`src/rtl/hermes_local_sink.sv`:
```
// hermes_local_sink: credit-based consumer for one Hermes router local port.
// Parses header/size/timestamp/packet-number/payload, checks and reports each packet.
`default_nettype none

module hermes_local_sink #(
  parameter int FLIT_WIDTH = 32,
  parameter int ADDR_X     = 0,
  parameter int ADDR_Y     = 0
) (
  input  logic                  clk_i,
  input  logic                  rst_ni,
  input  logic                  rx_i,
  input  logic [FLIT_WIDTH-1:0] data_i,
  output logic                  credit_o,
  input  logic                  stall_i,
  input  logic [31:0]           time_i,
  output logic                  rpt_valid_o,
  output logic [15:0]           rpt_src_o,
  output logic [31:0]           rpt_size_o,
  output logic [31:0]           rpt_latency_o,
  output logic [31:0]           rpt_pkt_num_o,
  output logic [2:0]            rpt_err_o,
  output logic [31:0]           pkt_cnt_o,
  output logic [31:0]           err_cnt_o,
  output logic [31:0]           lat_max_o
);

  localparam logic [7:0] MY_X = ADDR_X[7:0];
  localparam logic [7:0] MY_Y = ADDR_Y[7:0];

  typedef enum logic [2:0] {HEADER, SIZE, TIME, PNUM, PAYLOAD} state_t;

  state_t      state;
  logic [15:0] src_q;
  logic [31:0] size_q;
  logic [31:0] lat_q;
  logic [31:0] pnum_q;
  logic [31:0] remaining;
  logic [31:0] exp_q;
  logic        addr_err_q;
  logic        pay_err_q;
  logic        short_q;

  logic        accept;
  logic        tail;
  logic [31:0] fin_size;
  logic [31:0] fin_lat;
  logic [31:0] fin_pnum;
  logic        fin_short;
  logic        fin_pay;
  logic [2:0]  fin_err;

  assign accept = rx_i & credit_o;

  // Final packet fields include the contribution of the flit being accepted,
  // so the report registers can be loaded on the tail edge itself.
  always_comb begin
    tail      = 1'b0;
    fin_size  = (state == SIZE) ? data_i : size_q;
    fin_lat   = (state == TIME) ? (time_i - data_i) : lat_q;
    fin_pnum  = (state == PNUM) ? data_i : pnum_q;
    fin_short = (state == SIZE) ? (data_i < 32'd2) : short_q;
    fin_pay   = pay_err_q | ((state == PAYLOAD) && (data_i != exp_q));
    fin_err   = {fin_pay, addr_err_q, fin_short};
    case (state)
      SIZE:                tail = accept && (data_i == 32'd0);
      TIME, PNUM, PAYLOAD: tail = accept && (remaining == 32'd1);
      default:             tail = 1'b0;
    endcase
  end

  always_ff @(posedge clk_i or negedge rst_ni) begin
    if (!rst_ni) begin
      state         <= HEADER;
      credit_o      <= 1'b0;
      src_q         <= '0;
      size_q        <= '0;
      lat_q         <= '0;
      pnum_q        <= '0;
      remaining     <= '0;
      exp_q         <= '0;
      addr_err_q    <= 1'b0;
      pay_err_q     <= 1'b0;
      short_q       <= 1'b0;
      rpt_valid_o   <= 1'b0;
      rpt_src_o     <= '0;
      rpt_size_o    <= '0;
      rpt_latency_o <= '0;
      rpt_pkt_num_o <= '0;
      rpt_err_o     <= '0;
      pkt_cnt_o     <= '0;
      err_cnt_o     <= '0;
      lat_max_o     <= '0;
    end else begin
      credit_o    <= ~stall_i;
      rpt_valid_o <= tail;

      if (accept) begin
        case (state)
          HEADER: begin
            src_q      <= data_i[31:16];
            addr_err_q <= (data_i[15:8] != MY_X) || (data_i[7:0] != MY_Y);
            lat_q      <= '0;
            pnum_q     <= '0;
            pay_err_q  <= 1'b0;
            state      <= SIZE;
          end
          SIZE: begin
            size_q    <= data_i;
            remaining <= data_i;
            short_q   <= fin_short;
            state     <= (data_i == 32'd0) ? HEADER : TIME;
          end
          TIME: begin
            lat_q     <= fin_lat;
            remaining <= remaining - 32'd1;
            state     <= (remaining == 32'd1) ? HEADER : PNUM;
          end
          PNUM: begin
            pnum_q    <= data_i;
            exp_q     <= 32'd3;
            remaining <= remaining - 32'd1;
            state     <= (remaining == 32'd1) ? HEADER : PAYLOAD;
          end
          PAYLOAD: begin
            pay_err_q <= fin_pay;
            exp_q     <= exp_q + 32'd1;
            remaining <= remaining - 32'd1;
            state     <= (remaining == 32'd1) ? HEADER : PAYLOAD;
          end
          default: state <= HEADER;
        endcase
      end

      if (tail) begin
        rpt_src_o     <= src_q;
        rpt_size_o    <= fin_size;
        rpt_latency_o <= fin_lat;
        rpt_pkt_num_o <= fin_pnum;
        rpt_err_o     <= fin_err;
        if (pkt_cnt_o != 32'hFFFF_FFFF)
          pkt_cnt_o <= pkt_cnt_o + 32'd1;
        if ((fin_err != 3'b000) && (err_cnt_o != 32'hFFFF_FFFF))
          err_cnt_o <= err_cnt_o + 32'd1;
        // A size-0 packet never carried a timestamp, so it cannot set the maximum.
        if ((fin_size != 32'd0) && (fin_lat > lat_max_o))
          lat_max_o <= fin_lat;
      end
    end
  end

endmodule

`default_nettype wire

```
`config.mk`:
```
export PLATFORM = asap7
export DESIGN_NAME = hermes_local_sink
export DESIGN_NICKNAME = d
export VERILOG_FILES = /design/src/rtl/hermes_local_sink.sv
export SDC_FILE = /design/constraint.sdc
export NUM_CORES = 1
export LEC_CHECK = 0
export BUFFER_PORTS_ARGS = -buffer_cell BUFx2_ASAP7_75t_R
export CORE_MARGIN = 1.2
export CORE_UTILIZATION = 30
export CORNER = BC
export CTS_CLUSTER_DIAMETER = 30
export CTS_CLUSTER_SIZE = 14
export DETAILED_ROUTE_END_ITERATION = 8
export GPL_TIMING_DRIVEN = 0
export PLACE_DENSITY_LB_ADDON = 0.12
export SYNTH_ARGS = -nofsm -noshare
export SYNTH_HDL_FRONTEND = slang
export SYNTH_SLANG_ARGS = --single-unit
export TNS_END_PERCENT = 30
```
`constraint.sdc`:
```
# times in ps, capacitances in fF
create_clock -name clk_i -period 950 [get_ports clk_i]
set_input_delay 190 -clock clk_i [delete_from_list [all_inputs] [get_ports clk_i]]
set_output_delay 190 -clock clk_i [all_outputs]
set_load 2 [all_outputs]
```
==> metrics <==
first-pass iteration count of the detailed router=4; top-area cell type share of the netlist area=42.05%; hold crit path type=reg2reg; initial cell density of the core=a little under a third; Post-CTS Setup Bufs=0; die height=approximately 37 µm; Final Max Tran Viols=0; crit-path max FO=10; post-layout net count=between 3000 and 4000; worst endpoint required time=1004 ps; worst skew pair latency=between 70 and 80 ps; final-report setup violation count=0; Main synth FF type=DFFASRHQNx1; asr flop ratio synth=between 90% and 100%; Vias=27770; GPL Wtd Cong=0.5872; synthesized flop and latch total=~400; dpl hpwl=around 8.7 mm; core area=1180 µm²; Ys Warns=1; status=finished clean; clock root buffer=BUFx8; count leader, synth=DFFASRHQNx1; Worst-Margin Slew=289.7 ps; Tcrit/Tclk final=roughly two thirds; post-synth top area cell=DFFASRHQNx1; largest net degree at the start of global routing=between 100 and 150; top post-synthesis cells by area=DFFASRHQNx1 (42%), XNOR2x2 (5.0%), NAND2x1 (4.6%); GRT Total Usage=under 10%; count of different cell masters after synthesis=47; area grow syn2layout=16.16%; clk sink count=395; Max Clk Rate=1.591 GHz; Final Hold Viols=0; relative max-transition margin=under 10%; Die ar.=around 1400 µm²; final worst clock skew=approximately 6.6 ps; layout cell share with drive strength beyond 1=between 30% and 40%; Die W=36.85 µm; startpoint types=primary input; num ports=roughly 280; # diodes=0; RSZ-0062 raised after global routing=no; DRC viols=0; post-route ant nets=0; synthesized area=approximately 360 µm²; input/output buffers=255; routed len/inst=~3.2 µm; Critical Path AT=682 ps; final non-filler cell total=3546; syn_area_per_cell=between 0.1 and 0.15 µm²; Site Rows=127; Hold-fix buffers, CTS=0; Sum Neg Setup Slack=0 ps; CTS tree=done; first-pass GRT wire length=16.15 mm; classification of the worst setup path=in2reg; H-tree depth=2; CTS resizes=0; PD cells=7532 nW/µm²; via/cell ratio=7.831; top cells by count, synth=DFFASRHQNx1 (395), INVx1 (344), NAND2x1 (186); Seq/Total Area, Yosys=42.05%; cell leakage power=227.4 nW; gr ovfl total=0; post-synthesis cell count=2538; MaxCap Viol Count=0; Max VDD drop=1738 µV; clk slew on worst S/H paths=12 ps; filler cell count=~5900; number of global-route vias before repair=about 25000; dpl cells=roughly 3500; total CTS buffers=34; final WL=roughly 11 mm; number of DRC markers in iteration 0=about 610; CTS Buffer Depth=3; crit path capture type=register; minimum clock period=around 630 ps
cells by family after synthesis:
group / after synthesis / share of synthesized area [%]
compound gates: 683 / 22.43
other cells: 1 / 0.01228
fa+ha+maj: 27 / 1.015
simple gates: 782 / 20.17
xor+xnor: 154 / 6.935
buf+inv: 496 / 7.398
flops: 395 / 42.05
stage by stage:
stage                     area [µm²]  setup slack [ps]  hold WS [ps]  power [W]  utilization (%)
after floorplan                373.4             331.5         36.49   0.002225                -
after global placement         401.2             169.1         37.61   0.002574            34.02
after detailed placement       402.7             257.5         37.99   0.002570            34.14
after CTS                      413.7             332.9         38.22   0.003132            35.07
after global routing           413.7             318.4         39.49   0.003229            35.07
final                          413.7             321.4         38.30   0.003116            35.07
final cells by class:
cell class,count,area [µm²],share of cell area [%]
Multi-Input combinational cell,1646,180.0,43.51
Timing Repair Buffer,259,20.09,4.857
Buffer,150,11.17,2.700
Clock inverter,2,0.4666,0.1128
Tie cell,395,17.28,4.176
Inverter,346,15.18,3.669
Clock buffer,35,10.50,2.538
Sequential cell,395,149.7,36.20
Tap cell,318,9.273,2.241
power by group:
group          switching [W]  internal, W
clock network       0.000246     0.000313
registers           0.000206     0.000929
logic               0.000762     0.000660
worst max-delay path, stage by stage:
cell	delay, ps
BUFx2	15
BUFx2	29
AND2x2	25
FAx1	23
MAJx2	24
OA211x2	19
BUFx3	17
OA21x2	26
OA31x2	33
OA31x2	25
XNOR2x2	31
OA31x2	22
OA211x2	27
AND3x1	22
OA211x2	31
OR4x2	42
NAND3x2	23
BUFx4f	26
AO21x1	17
worst paths after layout:
path / start / cells past startpoint / slack, ps / end
worst max-delay path: data_i[0] / 19 / 321 / lat_max_o[26]$_DFFE_PN0P_
worst min-delay path: lat_q[24]$_DFFE_PN0P_ / 1 / 38 / lat_q[24]$_DFFE_PN0P_
worst max register to register: state[0]$_DFFE_PN0P_ / 14 / 444 / exp_q[30]$_DFFE_PN0P_
worst min register to register: lat_q[24]$_DFFE_PN0P_ / 1 / 38 / lat_q[24]$_DFFE_PN0P_
max in group asynchronous: rst_ni / 3 / 587 / pkt_cnt_o[14]$_DFFE_PN0P_
min in group asynchronous: rst_ni / 1 / 128 / rpt_pkt_num_o[4]$_DFFE_PN0P_
cells in the final DEF (no fill, tap or decap), types with 16 or more instances in the layout:
master | synthesis | routed
DFFASRHQNx1 | 395 | 395
TIEHIx1 | 1 | 395
BUFx2 | 140 | 394
INVx1 | 344 | 344
NAND2x1 | 186 | 186
AO21x1 | 144 | 144
AND2x2 | 126 | 126
AOI21x1 | 123 | 123
AND3x1 | 113 | 113
OA21x2 | 112 | 112
XNOR2x2 | 112 | 112
OR3x1 | 98 | 98
OA211x2 | 90 | 90
NOR2x1 | 77 | 77
AO32x1 | 51 | 51
AND4x1 | 50 | 50
OR2x2 | 48 | 48
OAI21x1 | 45 | 45
XOR2x2 | 42 | 42
OR4x1 | 35 | 35
BUFx16f | 0 | 33
MAJx2 | 26 | 26
OAI22x1 | 26 | 26
AOI22x1 | 18 | 18
AND5x1 | 16 | 16
AO22x1 | 16 | 16
AO31x2 | 16 | 16
per-layer routing:
layer	part of all wire (%)	global-route usage [%]	up-vias	wire length, µm
M1	-	-	9625	-
M2	40	23.29	16218	4575
M3	48	19.51	1649	5438
M4	7.9	2.517	274	906
M5	4.2	2.569	4	477
M6	0.053	0	0	6
M7	0	0	-	0
Note: power is estimated with default switching activity, not from simulation.
